This run uses the ASAP7 PDK with modified .lib files. The gates' delay, capacitance and power values were changed, so the results differ from those of the original ASAP7. The other PDK files (.lef, .gds, wire RC) are unchanged.

--- src/rtl/kp_pkg.sv ---
// Shared types, key codes and the keypad keymap for the keypad scan controller.
package kp_pkg;

  typedef enum logic [1:0] {
    StScan,
    StDebounce,
    StEmit,
    StRelease
  } kp_state_e;

  localparam logic [3:0] KP_CLEAR = 4'h0;
  localparam logic [3:0] KP_HASH  = 4'hF;

  // Digits n map to n+1 so that code 0 stays free for the clear ('*') key.
  function automatic logic [3:0] kp_keymap(input logic [1:0] r, input logic [1:0] c);
    logic [3:0] code;
    code = KP_CLEAR;
    case ({r, c})
      4'h0: code = 4'h2;      // '1'
      4'h1: code = 4'h3;      // '2'
      4'h2: code = 4'h4;      // '3'
      4'h3: code = 4'hB;      // 'A'
      4'h4: code = 4'h5;      // '4'
      4'h5: code = 4'h6;      // '5'
      4'h6: code = 4'h7;      // '6'
      4'h7: code = 4'hC;      // 'B'
      4'h8: code = 4'h8;      // '7'
      4'h9: code = 4'h9;      // '8'
      4'hA: code = 4'hA;      // '9'
      4'hB: code = 4'hD;      // 'C'
      4'hC: code = KP_CLEAR;  // '*'
      4'hD: code = 4'h1;      // '0'
      4'hE: code = KP_HASH;   // '#'
      4'hF: code = 4'hE;      // 'D'
      default: code = KP_CLEAR;
    endcase
    return code;
  endfunction

endpackage

--- src/rtl/kp_scan_ctrl_if.sv ---
// Keypad-side and shift-register-side signals of the keypad scan controller.
interface kp_scan_ctrl_if;
  logic [3:0] col;
  logic [3:0] row;
  logic       shift;
  logic [3:0] d;
  logic       key_held;

  modport master (input col, output row, output shift, output d, output key_held);
  modport slave  (output col, input row, input shift, input d, input key_held);
endinterface

--- src/rtl/kp_key_encode.sv ---
// Combinational key encoder: lowest low column of the driven row wins.
module kp_key_encode
  import kp_pkg::*;
(
  input  logic [1:0] row_idx_i,
  input  logic [3:0] col_i,
  output logic       hit_o,
  output logic [1:0] col_idx_o,
  output logic [3:0] code_o
);

  always_comb begin
    hit_o     = ~&col_i;
    col_idx_o = 2'd0;
    for (int i = 3; i >= 0; i--) begin
      if (!col_i[i]) col_idx_o = 2'(i);
    end
    code_o = kp_keymap(row_idx_i, col_idx_o);
  end

endmodule

--- src/rtl/kp_scan_ctrl.sv ---
// 4x4 keypad scanner: walks rows, debounces one press and emits one shift strobe per press.
module kp_scan_ctrl
  import kp_pkg::*;
#(
  parameter int unsigned SCAN_DIV = 1000,
  parameter int unsigned DEBOUNCE = 4
) (
  input  logic           clk,
  input  logic           rst_n,
  kp_scan_ctrl_if.master bus
);

  localparam int unsigned TimerW = (SCAN_DIV > 1) ? $clog2(SCAN_DIV) : 1;
  localparam int unsigned CntW   = (DEBOUNCE > 1) ? $clog2(DEBOUNCE) : 1;

  kp_state_e   state_q, state_d;
  logic [TimerW-1:0] timer_q, timer_d;
  logic [CntW-1:0]   cnt_q, cnt_d;
  logic [1:0]  row_idx_q, row_idx_d;
  logic [1:0]  cap_col_q, cap_col_d;
  logic [3:0]  d_q, d_d;
  logic        key_held_q, key_held_d;
  logic [3:0]  sync1_q, sync2_q;

  logic        hit;
  logic [1:0]  hit_col;
  logic [3:0]  hit_code;
  logic        sample;
  logic        cnt_last;

  kp_key_encode u_enc (
    .row_idx_i (row_idx_q),
    .col_i     (sync2_q),
    .hit_o     (hit),
    .col_idx_o (hit_col),
    .code_o    (hit_code)
  );

  assign sample   = (timer_q == TimerW'(SCAN_DIV - 1));
  // The count holds matches seen so far; this sample completes the run when it is the last one.
  assign cnt_last = ((32'(cnt_q) + 32'd1) == DEBOUNCE);

  always_comb begin
    state_d    = state_q;
    timer_d    = sample ? '0 : timer_q + TimerW'(1);
    cnt_d      = cnt_q;
    row_idx_d  = row_idx_q;
    cap_col_d  = cap_col_q;
    d_d        = d_q;
    key_held_d = key_held_q;
    unique case (state_q)
      StScan: begin
        if (sample) begin
          if (hit) begin
            cap_col_d = hit_col;
            if (DEBOUNCE == 1) begin
              state_d    = StEmit;
              d_d        = hit_code;
              key_held_d = 1'b1;
            end else begin
              state_d = StDebounce;
              cnt_d   = CntW'(1);
            end
          end else begin
            row_idx_d = row_idx_q + 2'd1;
          end
        end
      end
      StDebounce: begin
        if (sample) begin
          if (hit && (hit_col == cap_col_q)) begin
            if (cnt_last) begin
              state_d    = StEmit;
              d_d        = hit_code;
              key_held_d = 1'b1;
              cnt_d      = '0;
            end else begin
              cnt_d = cnt_q + CntW'(1);
            end
          end else begin
            state_d   = StScan;
            cnt_d     = '0;
            row_idx_d = row_idx_q + 2'd1;
          end
        end
      end
      StEmit: begin
        state_d = StRelease;
        cnt_d   = '0;
      end
      StRelease: begin
        if (sample) begin
          if (!hit) begin
            if (cnt_last) begin
              state_d    = StScan;
              key_held_d = 1'b0;
              cnt_d      = '0;
              row_idx_d  = row_idx_q + 2'd1;
            end else begin
              cnt_d = cnt_q + CntW'(1);
            end
          end else begin
            cnt_d = '0;
          end
        end
      end
    endcase
  end

  always_ff @(posedge clk) begin
    if (!rst_n) begin
      state_q    <= StScan;
      timer_q    <= '0;
      cnt_q      <= '0;
      row_idx_q  <= 2'd0;
      cap_col_q  <= 2'd0;
      d_q        <= KP_CLEAR;
      key_held_q <= 1'b0;
      sync1_q    <= 4'hF;
      sync2_q    <= 4'hF;
    end else begin
      state_q    <= state_d;
      timer_q    <= timer_d;
      cnt_q      <= cnt_d;
      row_idx_q  <= row_idx_d;
      cap_col_q  <= cap_col_d;
      d_q        <= d_d;
      key_held_q <= key_held_d;
      sync1_q    <= bus.col;
      sync2_q    <= sync1_q;
    end
  end

  assign bus.row      = ~(4'b0001 << row_idx_q);
  assign bus.shift    = (state_q == StEmit);
  assign bus.d        = d_q;
  assign bus.key_held = key_held_q;

endmodule
--- src/flat_wrapper.sv ---
// flat-port wrapper written by rule: the top's interface ports become plain ports
module kp_scan_ctrl_flat import kp_pkg::*;
#(
  parameter int unsigned SCAN_DIV = 1000,
  parameter int unsigned DEBOUNCE = 4
)
  (clk, rst_n, bus_col, bus_row, bus_shift, bus_d, bus_key_held);
  kp_scan_ctrl_if bus_i ();
  input  logic clk;
  input  logic rst_n;
  input wire logic [$bits(bus_i.col)-1:0] bus_col;
  output wire logic [$bits(bus_i.row)-1:0] bus_row;
  output wire logic [$bits(bus_i.shift)-1:0] bus_shift;
  output wire logic [$bits(bus_i.d)-1:0] bus_d;
  output wire logic [$bits(bus_i.key_held)-1:0] bus_key_held;
  assign bus_i.col = bus_col;
  assign bus_row = bus_i.row;
  assign bus_shift = bus_i.shift;
  assign bus_d = bus_i.d;
  assign bus_key_held = bus_i.key_held;
  kp_scan_ctrl #(.SCAN_DIV(SCAN_DIV), .DEBOUNCE(DEBOUNCE)) u_core (.clk(clk), .rst_n(rst_n), .bus(bus_i));
endmodule
--- config.mk ---
export PLATFORM = asap7
export DESIGN_NAME = kp_scan_ctrl_flat
export DESIGN_NICKNAME = d
export VERILOG_FILES = /design/src/rtl/kp_pkg.sv /design/src/rtl/kp_scan_ctrl_if.sv /design/src/rtl/kp_key_encode.sv /design/src/rtl/kp_scan_ctrl.sv /design/src/flat_wrapper.sv
export SDC_FILE = /design/constraint.sdc
export NUM_CORES = 1
export LEC_CHECK = 0
export BUFFER_PORTS_ARGS = -buffer_cell BUFx2_ASAP7_75t_R
export CAP_MARGIN = 20
export CORE_ASPECT_RATIO = 1.2
export CORE_MARGIN = 1
export CORE_UTILIZATION = 64
export CORNER = TC
export DETAILED_ROUTE_END_ITERATION = 10
export PLACE_DENSITY = 0.86
export RECOVER_POWER = 50
export SLEW_MARGIN = 10
export SYNTH_ARGS = -nofsm -noshare
export SYNTH_HDL_FRONTEND = slang
export SYNTH_SLANG_ARGS = --single-unit
export TC_NLDM_LIB_FILES = /design/modified/asap7sc7p5t_AO_RVT_TT_nldm_211120.lib /design/modified/asap7sc7p5t_INVBUF_RVT_TT_nldm_220122.lib /design/modified/asap7sc7p5t_OA_RVT_TT_nldm_211120.lib /design/modified/asap7sc7p5t_SIMPLE_RVT_TT_nldm_211120.lib /design/modified/asap7sc7p5t_SEQ_RVT_TT_nldm_220123.lib
--- constraint.sdc ---
# times in ps, capacitances in fF
create_clock -name clk -period 868 [get_ports clk]
set_input_delay 86.8 -clock clk [delete_from_list [all_inputs] [get_ports clk]]
set_output_delay 86.8 -clock clk [all_outputs]
set_load 1 [all_outputs]
--- asap7_excerpts/config.mk ---
# Some lines of asap7/config.mk
# The design's config.mk overrides what is set with ?=.
export DONT_USE_CELLS          = *x1p*_ASAP7* *xp*_ASAP7*
export DONT_USE_CELLS          += SDF* ICG*
export IO_PLACER_H             ?= M4
export IO_PLACER_V             ?= M5
export MIN_ROUTING_LAYER       ?= M2
export MIN_CLK_ROUTING_LAYER   ?= M4
export MAX_ROUTING_LAYER       ?= M7
--- asap7_excerpts/tech.lef ---
# Some lines of asap7/lef/asap7_tech_1x_201209.lef
LAYER M2
  TYPE ROUTING ;
  DIRECTION HORIZONTAL ;
  WIDTH 0.018 ;
  PITCH 0.045 0.036 ;
END M2
LAYER M3
  TYPE ROUTING ;
  DIRECTION VERTICAL ;
  PITCH 0.036 ;
  WIDTH 0.018 ;
END M3
LAYER M4
  TYPE ROUTING ;
  DIRECTION HORIZONTAL ;
  PITCH 0.048 ;
  WIDTH 0.024 ;
END M4
LAYER M5
  TYPE ROUTING ;
  DIRECTION VERTICAL ;
  PITCH 0.048 ;
  WIDTH 0.024 ;
END M5
LAYER M6
  TYPE ROUTING ;
  DIRECTION HORIZONTAL ;
  PITCH 0.064 ;
  WIDTH 0.032 ;
END M6
LAYER M7
  TYPE ROUTING ;
  DIRECTION VERTICAL ;
  PITCH 0.064 ;
  WIDTH 0.032 ;
  TYPE ROUTING ;
  DIRECTION VERTICAL ;
END M7
# Some lines of asap7/lef/asap7sc7p5t_28_R_1x_220121a.lef
SITE asap7sc7p5t
  CLASS CORE ;
  SIZE 0.054 BY 0.270 ;
END asap7sc7p5t
--- asap7_excerpts/setRC.tcl ---
# Some lines of asap7/setRC.tcl
# kohm/um and fF/um, for estimates until the routed wires are extracted.
set_layer_rc -layer M2 -resistance 4.62311E-02 -capacitance 1.84542E-01
set_layer_rc -layer M3 -resistance 3.63251E-02 -capacitance 1.53955E-01
set_layer_rc -layer M4 -resistance 2.03083E-02 -capacitance 1.89434E-01
set_layer_rc -layer M5 -resistance 1.93005E-02 -capacitance 1.71593E-01
set_layer_rc -layer M6 -resistance 1.18619E-02 -capacitance 1.76146E-01
set_layer_rc -layer M7 -resistance 1.25311E-02 -capacitance 1.47030E-01
set_wire_rc -signal -resistance 3.23151E-02 -capacitance 1.73323E-01
set_wire_rc -clock -resistance 5.13971E-02 -capacitance 1.44549E-01
--- asap7_excerpts/modified/cells.lib ---
/* modified .lib (not the original values) */
/* An excerpt, not the whole library; the values are the modified ones that the flow read. It holds,
   for a selection of cell families, the type with the most total area after synthesis (run 1). It
   also covers part of the worst setup path after synthesis (run 1). Delay tables are given for some
   arcs of that path, cut to the rows and columns near its slews and loads. Of an arc's conditions,
   only those that set its delay on the path are kept. The other tables are samples, cut to their
   first index points. Units and nominal conditions, the same in each file, are given once.
   Everything else is left out. */
/* /design/modified/asap7sc7p5t_AO_RVT_TT_nldm_211120.lib (modified) */
library (asap7sc7p5t_AO_RVT_TT_nldm_211120) {
  delay_model : table_lookup;
  capacitive_load_unit (1,ff);
  leakage_power_unit : "1pW";
  time_unit : "1ps";
  voltage_unit : "1V";
  nom_voltage : 0.7;
  lu_table_template (delay_template_7x7_x1) {
    variable_1 : input_net_transition;
    variable_2 : total_output_net_capacitance;
  }
  power_lut_template (power_template_7x7_x1) {
    variable_1 : input_transition_time;
    variable_2 : total_output_net_capacitance;
  }
  cell (AO21x1_ASAP7_75t_R) {
    area : 0.08748;
    leakage_power () {
      value : 163.8;
    }
    pin (Y) {
      direction : output;
      function : "(A1 * A2) + (B)";
      max_capacitance : 46.08;
      internal_power () {
        related_pin : "B";
        when : "(!A1 * !A2)";
        rise_power (power_template_7x7_x1) {
          index_1 ("5, 10");
          index_2 ("0.72, 1.44");
          values ( \
            "0.0849005, 0.0883058", \
            "0.0814061, 0.0846191" \
          );
        }
      }
    }
    pin (A1) {
      direction : input;
      capacitance : 0.505983;
    }
    pin (A2) {
      direction : input;
      capacitance : 0.518718;
    }
    pin (B) {
      direction : input;
      capacitance : 0.519371;
    }
  }
  cell (AO22x2_ASAP7_75t_R) {
    area : 0.1458;
    pin (Y) {
      direction : output;
      function : "(A1 * A2) + (B1 * B2)";
      max_capacitance : 92.16;
      timing () {
        related_pin : "A2";
        timing_sense : positive_unate;
        timing_type : combinational;
        when : "(A1 * !B1 * B2)";
        cell_rise (delay_template_7x7_x1) {
          index_1 ("10, 20");
          index_2 ("1.44, 2.88");
          values ( \
            "27.6422, 32.0727", \
            "31.4949, 35.9141" \
          );
        }
      }
    }
    pin (A1) {
      direction : input;
      capacitance : 0.464277;
    }
    pin (A2) {
      direction : input;
      capacitance : 0.508397;
    }
    pin (B1) {
      direction : input;
      capacitance : 0.496959;
    }
    pin (B2) {
      direction : input;
      capacitance : 0.532251;
    }
  }
}
/* /design/modified/asap7sc7p5t_INVBUF_RVT_TT_nldm_220122.lib (modified) */
library (asap7sc7p5t_INVBUF_RVT_TT_nldm_211120) {
  lu_table_template (delay_template_7x7_x1) {
    variable_1 : input_net_transition;
    variable_2 : total_output_net_capacitance;
  }
  cell (BUFx6f_ASAP7_75t_R) {
    area : 0.1458;
    leakage_power () {
      value : 581.166;
    }
    pin (Y) {
      direction : output;
      function : "A";
      max_capacitance : 184.32;
      timing () {
        related_pin : "A";
        timing_sense : positive_unate;
        timing_type : combinational;
        cell_rise (delay_template_7x7_x1) {
          index_1 ("10, 20, 40");
          index_2 ("2.88, 5.76");
          values ( \
            "31.362, 35.9775", \
            "37.6757, 42.2725", \
            "47.1967, 51.9342" \
          );
        }
      }
    }
    pin (A) {
      direction : input;
      capacitance : 1.41939;
    }
  }
  cell (INVx1_ASAP7_75t_R) {
    area : 0.04374;
    leakage_power () {
      value : 60.879;
    }
    pin (Y) {
      direction : output;
      function : "!A";
      max_capacitance : 46.08;
      timing () {
        related_pin : "A";
        timing_sense : negative_unate;
        timing_type : combinational;
        cell_rise (delay_template_7x7_x1) {
          index_1 ("5, 10, 20");
          index_2 ("0.72, 1.44");
          values ( \
            "12.5019, 17.8127", \
            "15.7458, 21.0248", \
            "20.9837, 27.6362" \
          );
        }
      }
    }
    pin (A) {
      direction : input;
      capacitance : 0.564134;
    }
  }
}
/* /design/modified/asap7sc7p5t_OA_RVT_TT_nldm_211120.lib (modified) */
library (asap7sc7p5t_OA_RVT_TT_nldm_211120) {
  lu_table_template (delay_template_7x7_x1) {
    variable_1 : input_net_transition;
    variable_2 : total_output_net_capacitance;
  }
  cell (OA211x2_ASAP7_75t_R) {
    area : 0.11664;
    leakage_power () {
      value : 193.304;
    }
    pin (Y) {
      direction : output;
      function : "(A1 * B * C) + (A2 * B * C)";
      max_capacitance : 92.16;
      timing () {
        related_pin : "A2";
        timing_sense : positive_unate;
        timing_type : combinational;
        cell_rise (delay_template_7x7_x1) {
          index_1 ("20, 40");
          index_2 ("1.44, 2.88");
          values ( \
            "36.2886, 41.333", \
            "43.0859, 48.0627" \
          );
        }
      }
    }
    pin (A1) {
      direction : input;
      capacitance : 0.439283;
    }
    pin (A2) {
      direction : input;
      capacitance : 0.465217;
    }
    pin (B) {
      direction : input;
      capacitance : 0.354431;
    }
    pin (C) {
      direction : input;
      capacitance : 0.364009;
    }
  }
}
/* /design/modified/asap7sc7p5t_SIMPLE_RVT_TT_nldm_211120.lib (modified) */
library (asap7sc7p5t_SIMPLE_RVT_TT_nldm_211120) {
  lu_table_template (delay_template_7x7_x1) {
    variable_1 : input_net_transition;
    variable_2 : total_output_net_capacitance;
  }
  power_lut_template (power_template_7x7_x1) {
    variable_1 : input_transition_time;
    variable_2 : total_output_net_capacitance;
  }
  cell (AND3x1_ASAP7_75t_R) {
    area : 0.08748;
    leakage_power () {
      value : 139.049;
    }
    pin (Y) {
      direction : output;
      function : "(A * B * C)";
      max_capacitance : 46.08;
    }
    pin (A) {
      direction : input;
      capacitance : 0.566165;
    }
    pin (B) {
      direction : input;
      capacitance : 0.530894;
    }
    pin (C) {
      direction : input;
      capacitance : 0.530198;
    }
  }
  cell (AND5x1_ASAP7_75t_R) {
    area : 0.11664;
    pin (Y) {
      direction : output;
      function : "(A * B * C * D * E)";
      max_capacitance : 368.64;
      timing () {
        related_pin : "B";
        timing_sense : positive_unate;
        timing_type : combinational;
        cell_rise (delay_template_7x7_x1) {
          index_1 ("10, 20, 40");
          index_2 ("5.76, 11.52");
          values ( \
            "93.8764, 131.756", \
            "97.4966, 135.384", \
            "104.639, 142.549" \
          );
        }
      }
    }
    pin (A) {
      direction : input;
      capacitance : 0.494836;
    }
    pin (B) {
      direction : input;
      capacitance : 0.448956;
    }
    pin (C) {
      direction : input;
      capacitance : 0.448065;
    }
    pin (D) {
      direction : input;
      capacitance : 0.449446;
    }
    pin (E) {
      direction : input;
      capacitance : 0.484823;
    }
  }
  cell (NAND2x1_ASAP7_75t_R) {
    area : 0.08748;
    leakage_power () {
      value : 136.853;
    }
    pin (Y) {
      direction : output;
      function : "(!A) + (!B)";
      max_capacitance : 46.08;
      timing () {
        related_pin : "A";
        timing_sense : negative_unate;
        timing_type : combinational;
        cell_rise (delay_template_7x7_x1) {
          index_1 ("5, 10");
          index_2 ("0.72, 1.44, 2.88");
          values ( \
            "16.1883, 20.8124, 29.8316", \
            "18.8643, 23.6402, 32.6293" \
          );
        }
      }
      internal_power () {
        related_pin : "B";
        rise_power (power_template_7x7_x1) {
          index_1 ("5, 10, 20");
          index_2 ("0.72, 1.44");
          values ( \
            "0.219101, 0.227817", \
            "0.210482, 0.21731", \
            "0.201955, 0.20715" \
          );
        }
      }
    }
    pin (A) {
      direction : input;
      capacitance : 1.0892;
    }
    pin (B) {
      direction : input;
      capacitance : 1.08936;
    }
  }
  cell (NOR2x2_ASAP7_75t_R) {
    area : 0.1458;
    pin (Y) {
      direction : output;
      function : "(!A * !B)";
      max_capacitance : 92.16;
      timing () {
        related_pin : "A";
        timing_sense : negative_unate;
        timing_type : combinational;
        cell_rise (delay_template_7x7_x1) {
          index_1 ("80, 160");
          index_2 ("2.88, 5.76, 11.52");
          values ( \
            "44.5143, 59.2596, 83.5571", \
            "55.6868, 75.5437, 106.338" \
          );
        }
      }
    }
    pin (A) {
      direction : input;
      capacitance : 1.85356;
    }
    pin (B) {
      direction : input;
      capacitance : 1.9688;
    }
  }
  cell (NOR3x1_ASAP7_75t_R) {
    area : 0.16038;
    leakage_power () {
      value : 143.34;
    }
    pin (Y) {
      direction : output;
      function : "(!A * !B * !C)";
      max_capacitance : 46.08;
    }
    pin (A) {
      direction : input;
      capacitance : 1.26321;
    }
    pin (B) {
      direction : input;
      capacitance : 1.22708;
    }
    pin (C) {
      direction : input;
      capacitance : 1.18579;
    }
  }
  cell (OR2x2_ASAP7_75t_R) {
    area : 0.08748;
    leakage_power () {
      value : 177.219;
    }
    pin (Y) {
      direction : output;
      function : "(A) + (B)";
      max_capacitance : 92.16;
      timing () {
        related_pin : "A";
        timing_sense : positive_unate;
        timing_type : combinational;
        cell_rise (delay_template_7x7_x1) {
          index_1 ("5, 10, 20");
          index_2 ("1.44, 2.88");
          values ( \
            "21.3067, 25.1918", \
            "23.3383, 27.2418", \
            "27.2161, 31.0692" \
          );
        }
      }
    }
    pin (A) {
      direction : input;
      capacitance : 0.57259;
    }
    pin (B) {
      direction : input;
      capacitance : 0.588463;
    }
  }
  cell (XNOR2x2_ASAP7_75t_R) {
    area : 0.16038;
    leakage_power () {
      value : 347.709;
    }
    pin (Y) {
      direction : output;
      function : "(A * B) + (!A * !B)";
      max_capacitance : 92.16;
      timing () {
        related_pin : "A";
        timing_sense : positive_unate;
        timing_type : combinational;
        when : "B";
        cell_rise (delay_template_7x7_x1) {
          index_1 ("5, 10, 20");
          index_2 ("1.44, 2.88");
          values ( \
            "22.1207, 25.8538", \
            "23.287, 27.0197", \
            "25.5579, 29.2783" \
          );
        }
      }
    }
    pin (A) {
      direction : input;
      capacitance : 1.02129;
    }
    pin (B) {
      direction : input;
      capacitance : 0.987365;
    }
  }
}
/* /design/modified/asap7sc7p5t_SEQ_RVT_TT_nldm_220123.lib (modified) */
library (asap7sc7p5t_SEQ_RVT_TT_nldm_220123) {
  lu_table_template (delay_template_7x7) {
    variable_1 : input_net_transition;
    variable_2 : total_output_net_capacitance;
  }
  power_lut_template (passive_power_template_7x1) {
    variable_1 : input_transition_time;
  }
  cell (DFFHQNx1_ASAP7_75t_R) {
    area : 0.2916;
    leakage_power () {
      value : 273.387;
    }
    pin (QN) {
      direction : output;
      function : "IQN";
      max_capacitance : 46.08;
      timing () {
        related_pin : "CLK";
        timing_sense : non_unate;
        timing_type : rising_edge;
        cell_fall (delay_template_7x7) {
          index_1 ("5, 10");
          index_2 ("5.76, 11.52");
          values ( \
            "112.766, 145.364", \
            "115.513, 148.103" \
          );
        }
      }
    }
    pin (CLK) {
      direction : input;
      capacitance : 0.455747;
      internal_power () {
        when : "(!D * !QN)";
        fall_power (passive_power_template_7x1) {
          index_1 ("5, 10, 20");
          values ( \
            "0.436116, 0.433508, 0.429025" \
          );
        }
      }
    }
    pin (D) {
      direction : input;
      capacitance : 0.536469;
    }
    ff (IQN,IQNN) {
      clocked_on : "CLK";
      next_state : "!D";
    }
  }
}
Results with the modified .lib:
# Use of the excerpt's cells after synthesis (run 1)
[synth_cells_by_type] cell_type="DFFHQNx1" n=31 area_um2=9.040
[synth_cells_by_type] cell_type="NAND2x1" n=17 area_um2=1.487
[synth_cells_by_type] cell_type="AO21x1" n=16 area_um2=1.400
[synth_cells_by_type] cell_type="AND3x1" n=14 area_um2=1.225
[synth_cells_by_type] cell_type="OA211x2" n=9 area_um2=1.050
[synth_cells_by_type] cell_type="INVx1" n=20 area_um2=0.875
[synth_cells_by_type] cell_type="OR2x2" n=9 area_um2=0.787
[synth_cells_by_type] cell_type="BUFx6f" n=5 area_um2=0.729
[synth_cells_by_type] cell_type="NOR3x1" n=3 area_um2=0.481
[synth_cells_by_type] cell_type="XNOR2x2" n=3 area_um2=0.481
[synth_cells_by_type] cell_type="AND5x1" n=3 area_um2=0.350
[synth_cells_by_type] cell_type="AO22x2" n=1 area_um2=0.146
[synth_cells_by_type] cell_type="NOR2x2" n=1 area_um2=0.146
[synth_cells_by_type] cell_type="other types (23)" n=69 area_um2=7.305
[synth_cells_by_type] cell_type="total" n=201 area_um2=25.500

# Slew, load and delay along the worst setup path after synthesis (run 1)
# No wires, ideal clock.
[synth_path_start] path_kind="flip-flop to flip-flop" launch_clk_at_ps=0.0
[synth_arcs] cell_type="DFFHQNx1" arc="CLK -> QN" edge_in_out="rise -> fall" input_slew_ps=0.0 fanout=7 load_cap_fF=5.86 arc_delay_ps=110.6 t_out_ps=110.6
[synth_arcs] cell_type="NOR2x2" arc="A -> Y" edge_in_out="fall -> rise" input_slew_ps=84.9 fanout=7 load_cap_fF=3.89 arc_delay_ps=50.5 t_out_ps=161.0
[synth_arcs] cell_type="AND2x4" arc="B -> Y" edge_in_out="rise -> rise" input_slew_ps=58.7 fanout=3 load_cap_fF=2.00 arc_delay_ps=48.6 t_out_ps=209.6
[synth_arcs] cell_type="AO22x2" arc="A2 -> Y" edge_in_out="rise -> rise" input_slew_ps=18.1 fanout=1 load_cap_fF=1.42 arc_delay_ps=30.7 t_out_ps=240.3
[synth_arcs] cell_type="BUFx6f" arc="A -> Y" edge_in_out="rise -> rise" input_slew_ps=15.8 fanout=7 load_cap_fF=4.53 arc_delay_ps=37.6 t_out_ps=278.0
[synth_arcs] cell_type="AND5x1" arc="B -> Y" edge_in_out="rise -> rise" input_slew_ps=21.2 fanout=1 load_cap_fF=0.46 arc_delay_ps=63.1 t_out_ps=341.1
[synth_arcs] cell_type="OA211x2" arc="A2 -> Y" edge_in_out="rise -> rise" input_slew_ps=25.1 fanout=1 load_cap_fF=1.42 arc_delay_ps=37.9 t_out_ps=379.0
[synth_arcs] cell_type="BUFx6f" arc="A -> Y" edge_in_out="rise -> rise" input_slew_ps=17.7 fanout=1 load_cap_fF=0.54 arc_delay_ps=32.5 t_out_ps=411.5
[synth_capture] arrival_ps=411.5 required_time_ps=836.3 path_slack_ps=424.8

Results with the modified .lib:
==> flow_summary.toml, run 1 <==
[timing]
slew_violations = 0
fin_hold_ws_ps = 36.3
setup_violations = 0
finalClockSkew_ps = 9.95
fmax_ghz = 1.78
worst_slew_pin_slew_ps = 177
rsz0062_at_grt = "false"
fin_ws_ps = 306
slew_headroom_pct = 44.6
min_period_over_period_pct = 64.7
finalHoldViolCount = 0
period_needed_ps = 562
tns_ps = 0

[floorplan]
die-area_um2 = 69.2
initial_core_util_pct = 66.0
die_h_um = 8.91
io_pins = 16
core_um2 = 38.6
die_w_um = 7.76
rows = 25

[placed_design]
post_dp_cell_area_um2 = 26.7
place_congestion = 0.504
hpwl_um = 331
dp_slack_ps = 435
port_buffers = 15

[detailed_routing]
firstDrtPassIters = 4
wl_um = 424
wl_per_cell_um = 1.61
vias_per_cell = 6.61
ant_nets = 0
drc = 0
drt_iter0_markers = 53
vias = 1746

[worst_hold_path]
worst_hold_startpoint = "bus_col[0]"
hold_path.class = "in -> reg"

[setup_path]
cp-endpoint = "bus_shift"
r2r-start = "u_core.timer_q[0]"
slowest_delay_ps = 130
cp-start-kind = "flip-flop"
reg2reg_to = "u_core.cnt_q[1]"
r2r_cells = 5
worstSetupPathType = "reg -> out"
path_cells = "INVx2 > NAND2x1 > INVx1 > BUFx2"
cp-startpoint = "u_core.state_q[1]"
critPathRequiredTime_ps = 781
end_kind = "output pin"
cp.arrival_ps = 475
crit_slowest_cell = "DFFHQNx1"
r2r_slack_ps = 423
critPathMaxFanout = 9

[finish]
final_common_cell = "DFFHQNx1"
layout_common_cells = "31 x DFFHQNx1, 24 x BUFx2, 20 x INVx1"
postLayoutCellArea_um2 = 27.7
antenna_cells = 0
nFillCells = 212
drive_gt1_share_pct = 32.2
nets = 220
area_growth_pct = 8.52
post-route-util_pct = 71.6

[yosys]
ys_warn_count = 1
syn_inst = 201
ys_seq_area_share_pct = 35.4
synth_compound_area_share_pct = 20.9
synth_comb_area_leader = "simple AND/OR/NAND/NOR gates"
synthDistinctLibCells = 36
synth-seq-cells = 31
synthAdderAreaFrac_pct = 0
synthXorXnorAreaFrac_pct = 2.52
avgSynthCellArea_um2 = 0.127
synthSimpleGateAreaFrac_pct = 32.0
synth_nets = 207
netlist_area_um2 = 25.5

[cts]
cts_buffers = 5
clk_latency_ps = 107
clk_pin_slew_worst_paths_ps = 54
clock_sinks = 31
cts_root_buf = "BUFx2"
htree_num_levels = 2
clk_path_buf_depth = 2
postCtsSetupBuffers = 0
cts_tree = "done"

[status]
outcome = "completed"

[power]
vdd_drop_max_mv = 1.07
p_leak_nw = 32.0
cellPowerDensity_nw_per_um2 = 2500

[grt]
grt.overflow.total = 0
grt.total_usage_pct = 8.07
grt_pass1_vias = 1695
grt_start_max_net_pins = 28
grt_pass1_wl_um = 715

[job]
maxCapViolations = 0
## synth_stat cells (all sizes together)
library cell / instances / share of area (%)
AND2: 11 / 4.0
AND3: 14 / 4.8
AND4: 4 / 1.7
AND5: 3 / 1.4
AO21: 16 / 5.5
AO22: 3 / 1.6
AO221: 1 / 0.57
AO32: 2 / 0.91
AOI21: 3 / 1.4
AOI211: 1 / 0.69
AOI22: 1 / 0.57
AOI221: 2 / 1.6
BUF: 13 / 5.3
DFFHQN: 31 / 35
INV: 22 / 3.9
NAND2: 17 / 5.8
NOR2: 6 / 2.3
NOR3: 3 / 1.9
OA21: 4 / 1.6
OA211: 9 / 4.1
OA31: 1 / 0.86
OAI21: 2 / 0.91
OAI22: 1 / 0.57
OR2: 9 / 3.1
OR3: 8 / 2.7
OR4: 5 / 2.0
OR5: 5 / 2.3
XNOR2: 3 / 1.9
XOR2: 1 / 0.63
## report_power, final
group,internal (mW),switching [mW]
combinational,0.00440,0.00407
sequential,0.0327,0.00189
clock,0.0123,0.0137
total,0.0494,0.0197
## worst max-delay path, delay by kind of cell (launching register included)
kind / cells / cell delay [ps]
and+or+nand+nor: 1 / 78
buffers and inverters: 3 / 158
DFF: 1 / 130
## through the flow
stage | power, mW | std cells
after global placement | 0.0440 | 253
after floorplan | 0.0430 | 201
final | 0.0691 | 264
after global routing | 0.0709 | 264
after CTS | 0.0693 | 263
after detailed placement | 0.0442 | 253
## state kept, by name, indices dropped and copies added, names as in the netlist
signal               cells
u_core.timer_q          10
u_core.bus.d             4
u_core.sync1_q           4
u_core.sync2_q           4
u_core.cap_col_q         2
u_core.cnt_q             2
u_core.row_idx_q         2
u_core.state_q           2
u_core.bus.key_held      1
## repair_timing
item / CTS / global route
endpoints found under the setup margin: 0 / 0
endpoints found under the hold margin: 3 / 1
resized for setup: 0 / 0
hold buffers: 3 / 1
## worst min-delay path by stage
stage	to	slack (ps)	cells after the start
floorplan	u_core.sync2_q[0]	77	1
global placement	u_core.sync2_q[3]	77	1
detailed placement	u_core.sync2_q[1]	78	1
CTS	u_core.sync1_q[2]	0.1	2
global route	u_core.sync1_q[0]	30	3
finish	u_core.sync1_q[0]	36	3
## final cells by class
cell class	count	area, um^2	share of cell area, %
Multi-Input combinational cell	135	14.1	51.0
Tap cell	50	1.46	5.27
Sequential cell	31	9.04	32.7
Clock buffer	7	0.685	2.48
Timing Repair Buffer	19	1.39	5.01
Inverter	22	0.991	3.58
## metal layers
| layer | up-vias | routed length, um | track usage [%] |
|---|---|---|---|
| M3 | 68 | 233 | 18.2 |
| M1 | 731 | - | - |
| M6 | 0 | 0 | 0 |
| M5 | 0 | 11 | 2.99 |
| M4 | 10 | 29 | 2.56 |
| M7 | - | 0 | 0 |
| M2 | 937 | 150 | 15.0 |
## kinds of logic after synthesis
logic type	count (synthesis)
compound gates	46
simple gates	85
buf+inv	35
flops	31
xor+xnor	4
No activity file was read; power rests on OpenSTA's default activity.
==> inputs of run 2 (changes only) <==
Settings changed: CORE_UTILIZATION 64 to 54, PLACE_DENSITY 0.86 to 0.78.
Clock period 868 ps to 460 ps, I/O delays scaled along.
Results with the modified .lib:
==> flow_summary.toml, run 2 (synthesis gave the netlist of run 1 again) <==
[detailed_routing]
ant_nets = 0
drt_iter0_markers = 30
drc = 0
routed-wl-m3_um = 228
wl_um = 424
wl_m2_um = 153
vias_per_cell = 6.48
vias = 1809
highest_layer = "M5"
wl_per_cell_um = 1.52
wl_m4_um = 29
firstDrtPassIters = 2

[grt]
grt.total_usage_pct = 7.24
grt_pass1_wl_um = 723
grt.overflow.total = 0
grt_start_max_net_pins = 28
grt_pass1_vias = 1718

[power]
netSwitchingFraction_pct = 33.0
cellPowerDensity_nw_per_um2 = 4380
p_sw_mw = 0.0415
combPwrFrac_pct = 13.6
vdd_drop_max_mv = 0.720
share_seq_of_total_power_pct = 52.1
power_frac_clock_pct = 34.3
internal_power_mw = 0.0842
p_leak_nw = 34.3

[cts]
htree_num_levels = 2
clk_pin_slew_worst_paths_ps = 62
clk_path_buf_depth = 2
cts_tree = "done"
cts_root_buf = "BUFx2"
clock_sinks = 31
cts_buffers = 5
clk_latency_ps = 111

[timing]
fmax_ghz = 2.25
slew_headroom_pct = 43.6
fin_ws_ps = 16.4
worst_slew_pin_slew_ps = 181
setup_violations = 0
period_needed_ps = 444
min_period_over_period_pct = 96.4
tns_ps = 0
rsz0062_at_grt = "false"
finalHoldViolCount = 0
fin_hold_ws_ps = 6.10
finalClockSkew_ps = 10.3
slew_violations = 0

[finish]
nFillCells = 247
regMostFlops = "u_core.timer_q"
multi_input_area_um2 = 14.2
area_growth_pct = 12.5
nets = 230
largest_register_ffs = 10
antenna_cells = 0
seqCellArea_um2 = 9.08
drive_gt1_share_pct = 38.7
final_common_cell = "DFFHQNx1"
instances_no_fill = 279
layout_common_cells = "28 x DFFHQNx1, 27 x BUFx2, 17 x INVx1"

[floorplan]
die_h_um = 9.53
io_pins = 16
rows = 27
initial_core_util_pct = 56.3
core_um2 = 45.3
die-area_um2 = 78.8
die_w_um = 8.27

[setup_path]
cp-endpoint = "u_core.cnt_q[1]"
cp.depth = 5
cp.buffers_inverters = 0
r2r_slack_ps = 16
critPathRequiredTime_ps = 554
r2r_cells = 5
cp.arrival_ps = 538
cp-start-kind = "flip-flop"
cp-startpoint = "u_core.timer_q[0]"
crit_slowest_cell = "DFFHQNx1"
slowest_delay_ps = 132
path_cells = "NOR3x1 > AND4x2 > AND4x1 > AND5x1 > OR3x1"
critPathMaxFanout = 6
reg2reg_to = "u_core.cnt_q[1]"
end_kind = "flip-flop"
r2r-start = "u_core.timer_q[0]"
worstSetupPathType = "reg -> reg"
crit_family = "simple AND/OR/NAND/NOR gates"

[worst_hold_path]
hold_path.class = "in -> reg"
min_delay_path_depth = 2

[placed_design]
port_buffers = 15
dp_slack_ps = 26.4
placed_cells = 260
place_congestion = 0.509
hpwl_um = 324

[job]
maxCapViolations = 0

[status]
outcome = "completed"
==> run 2: cell types whose count changed in the layout (fill, tap and decap cells not counted), sizes merged <==
cell  before  now
BUF       26   34
INV       22   25
==> run 2: area by class of cell <==
class | instances | share of cell area [%]
clock buffer | 5 | 1.27
clock inverter | 3 | 0.813
inverter | 22 | 3.66
multi-input combinational | 135 | 49.4
sequential | 31 | 31.7
tap | 54 | 5.49
timing repair buffer | 29 | 7.72
==> run 2: repair_timing <==
item / 4_1_cts / 5_1_grt
pin swaps: 0 / 1
setup endpoints to repair: 3 / 2
hold buffers: 8 / 0
resized for setup: 6 / 3
setup buffers: 0 / 3
hold endpoints to repair: 4 / 0
==> run 2: per-layer routing <==
metal	track usage, %	up-vias
M1	-	752
M2	13.4	967
M3	16.2	77
M4	2.29	13
M5	2.97	0
M6	0	0
M7	0	-
==> run 2: worst min path at each step <==
stage / start / end
2_1_floorplan: bus_col[0] / u_core.sync1_q[0]
3_3_place_gp: u_core.sync1_q[1] / u_core.sync2_q[1]
3_5_place_dp: u_core.sync1_q[2] / u_core.sync2_q[2]
4_1_cts: rst_n / u_core.sync2_q[3]
5_1_grt: rst_n / u_core.sync2_q[3]
6_report: rst_n / u_core.sync2_q[3]
==> run 2: worst register-to-register path, stage delays in order (launching register included) <==
cell and delay, ps:
DFFHQNx1 132, NOR3x1 55, AND4x2 84, AND4x1 63
AND5x1 72, OR3x1 23
==> run 2: metrics by stage <==
stage	power, mW	utilization (%)	cell area [um^2]
detailed placement	0.0840	59.8	27.1
floorplan	0.0811	-	25.5
global route	0.130	63.4	28.7
finish	0.126	63.4	28.7
global placement	0.0835	59.8	27.1
CTS	0.127	62.7	28.4
==> run 2: power groups by stage <==
stage	Sequential, mW	Combinational [mW]	Clock (mW)
2_1_floorplan	0.0666	0.0145	0
3_3_place_gp	0.0678	0.0157	0
3_5_place_dp	0.0680	0.0160	0
4_1_cts	0.0655	0.0171	0.0439
5_1_grt	0.0658	0.0179	0.0461
6_report	0.0655	0.0171	0.0432
==> inputs of run 3 (changes only) <==
Settings changed: PLACE_DENSITY 0.78 to 0.85.
Results with the modified .lib:
==> flow_summary.toml, run 3 (synthesis gave the netlist of run 1 again) <==
[status]
outcome = "completed"

[timing]
min_period_over_period_pct = 96.4
worst_slew_pin_slew_ps = 184
slew_violations = 0
slew_headroom_pct = 42.4
tns_ps = 0
period_needed_ps = 443
finalClockSkew_ps = 9.08
fmax_ghz = 2.26
rsz0062_at_grt = "false"
finalHoldViolCount = 0
setup_violations = 0
fin_ws_ps = 16.7

[setup_path]
critPathMaxFanout = 6
worstSetupPathType = "reg -> reg"
path_cells = "NOR3x1 > AND4x2 > AND4x1 > AND5x1 > OR3x1"
end_kind = "flip-flop"
cp.arrival_ps = 536
crit_slowest_cell = "DFFHQNx1"
critPathRequiredTime_ps = 553
slowest_delay_ps = 133
cp-start-kind = "flip-flop"

[cts]
cts_root_buf = "BUFx2"
cts_tree = "done"
clk_path_buf_depth = 2
clk_pin_slew_worst_paths_ps = 60
clk_latency_ps = 110
cts_buffers = 5
htree_num_levels = 2
clock_sinks = 31

[grt]
grt.overflow.total = 0
grtUsagem4_pct = 2.50
grt_pass1_wl_um = 681
m3_usage_pct = 14.2
grt_start_max_net_pins = 28
grt.total_usage_pct = 6.79
m2_usage_pct = 13.8
grt_pass1_vias = 1613
busiest_layer = "M3"

[floorplan]
rows = 27
die_h_um = 9.53
initial_core_util_pct = 56.3
die_w_um = 8.27
die-area_um2 = 78.8
core_um2 = 45.3
io_pins = 16

[placed_design]
port_buffers = 15
place_congestion = 0.494
dp_slack_ps = 29.7
hpwl_um = 294

[finish]
nFillCells = 253
antenna_cells = 0
layout_common_cells = "28 x BUFx2, 28 x DFFHQNx1, 18 x INVx1"
area_growth_pct = 13.0
regMostFlops = "u_core.timer_q"
largest_register_ffs = 10
post-route-util_pct = 63.7
drive_gt1_share_pct = 38.2
nets = 230

[power]
share_seq_of_total_power_pct = 47.6
vdd_drop_max_mv = 1.03
p_sw_mw = 0.0407
p_leak_nw = 34.4
combPwrFrac_pct = 13.5
netSwitchingFraction_pct = 29.9
internal_power_mw = 0.0954
cellPowerDensity_nw_per_um2 = 4720
power_frac_clock_pct = 38.9

[job]
maxCapViolations = 0

[detailed_routing]
wl_per_cell_um = 1.44
drc = 0
drt_iter0_markers = 23
ant_nets = 0
firstDrtPassIters = 2
wl_um = 403
vias = 1786
vias_per_cell = 6.40

[worst_hold_path]
hold_path.class = "in -> reg"
-- run 3: area by class of cell --
cell class                      count  area (um^2)  share of cell area, %
Clock buffer                        7        0.685                   2.38
Multi-Input combinational cell    135         14.2                   49.2
Clock inverter                      1       0.0729                  0.253
Inverter                           22         1.04                   3.59
Tap cell                           54         1.57                   5.46
Timing Repair Buffer               29         2.20                   7.64
Sequential cell                    31         9.08                   31.5
-- run 3: what timing repair did --
item | CTS | global route
hold buffers | 8 | 0
endpoints found under the setup margin | 3 | 2
hold endpoints to repair | 4 | 0
setup buffers | 0 | 3
resized for setup | 6 | 1
-- run 3: critical path: cells and delay by family (launching register included) --
kind | cells | cell delay, ps
and+or+nand+nor | 5 | 293
DFF | 1 | 133
-- run 3: power by group through the flow --
stage | Combinational [mW] | Clock [mW] | Sequential (mW)
6_report | 0.0184 | 0.0530 | 0.0647
5_1_grt | 0.0195 | 0.0559 | 0.0650
4_1_cts | 0.0171 | 0.0535 | 0.0655
3_5_place_dp | 0.0160 | 0 | 0.0680
3_3_place_gp | 0.0158 | 0 | 0.0679
2_1_floorplan | 0.0145 | 0 | 0.0666
-- run 3: path summary, 6_finish.rpt --
| kind | startpoint | endpoint | slack, ps | cells past startpoint |
|---|---|---|---|---|
| max | u_core.timer_q[0] | u_core.cnt_q[1] | 17 | 5 |
| min | rst_n | u_core.sync2_q[2] | 9 | 2 |
| max reg2reg | u_core.timer_q[0] | u_core.cnt_q[1] | 17 | 5 |
| min reg2reg | u_core.sync1_q[2] | u_core.sync2_q[2] | 68 | 1 |
-- run 3: metal layers --
| layer | part of all wire, % | routed length, um |
|---|---|---|
| M7 | 0 | 0 |
| M6 | 0 | 0 |
| M5 | 2.5 | 10 |
| M4 | 9.2 | 37 |
| M3 | 51 | 206 |
| M2 | 37 | 149 |
-- run 3: per-stage QoR --
step | total power [mW] | hold slack [ps] | cells | area [um^2]
finish | 0.136 | 9.09 | 279 | 28.8
global route | 0.140 | 6.86 | 279 | 28.8
CTS | 0.136 | 5.08 | 276 | 28.5
detailed placement | 0.0840 | 77.6 | 260 | 27.1
global placement | 0.0837 | 77.2 | 260 | 27.1
floorplan | 0.0811 | 53.9 | 201 | 25.5
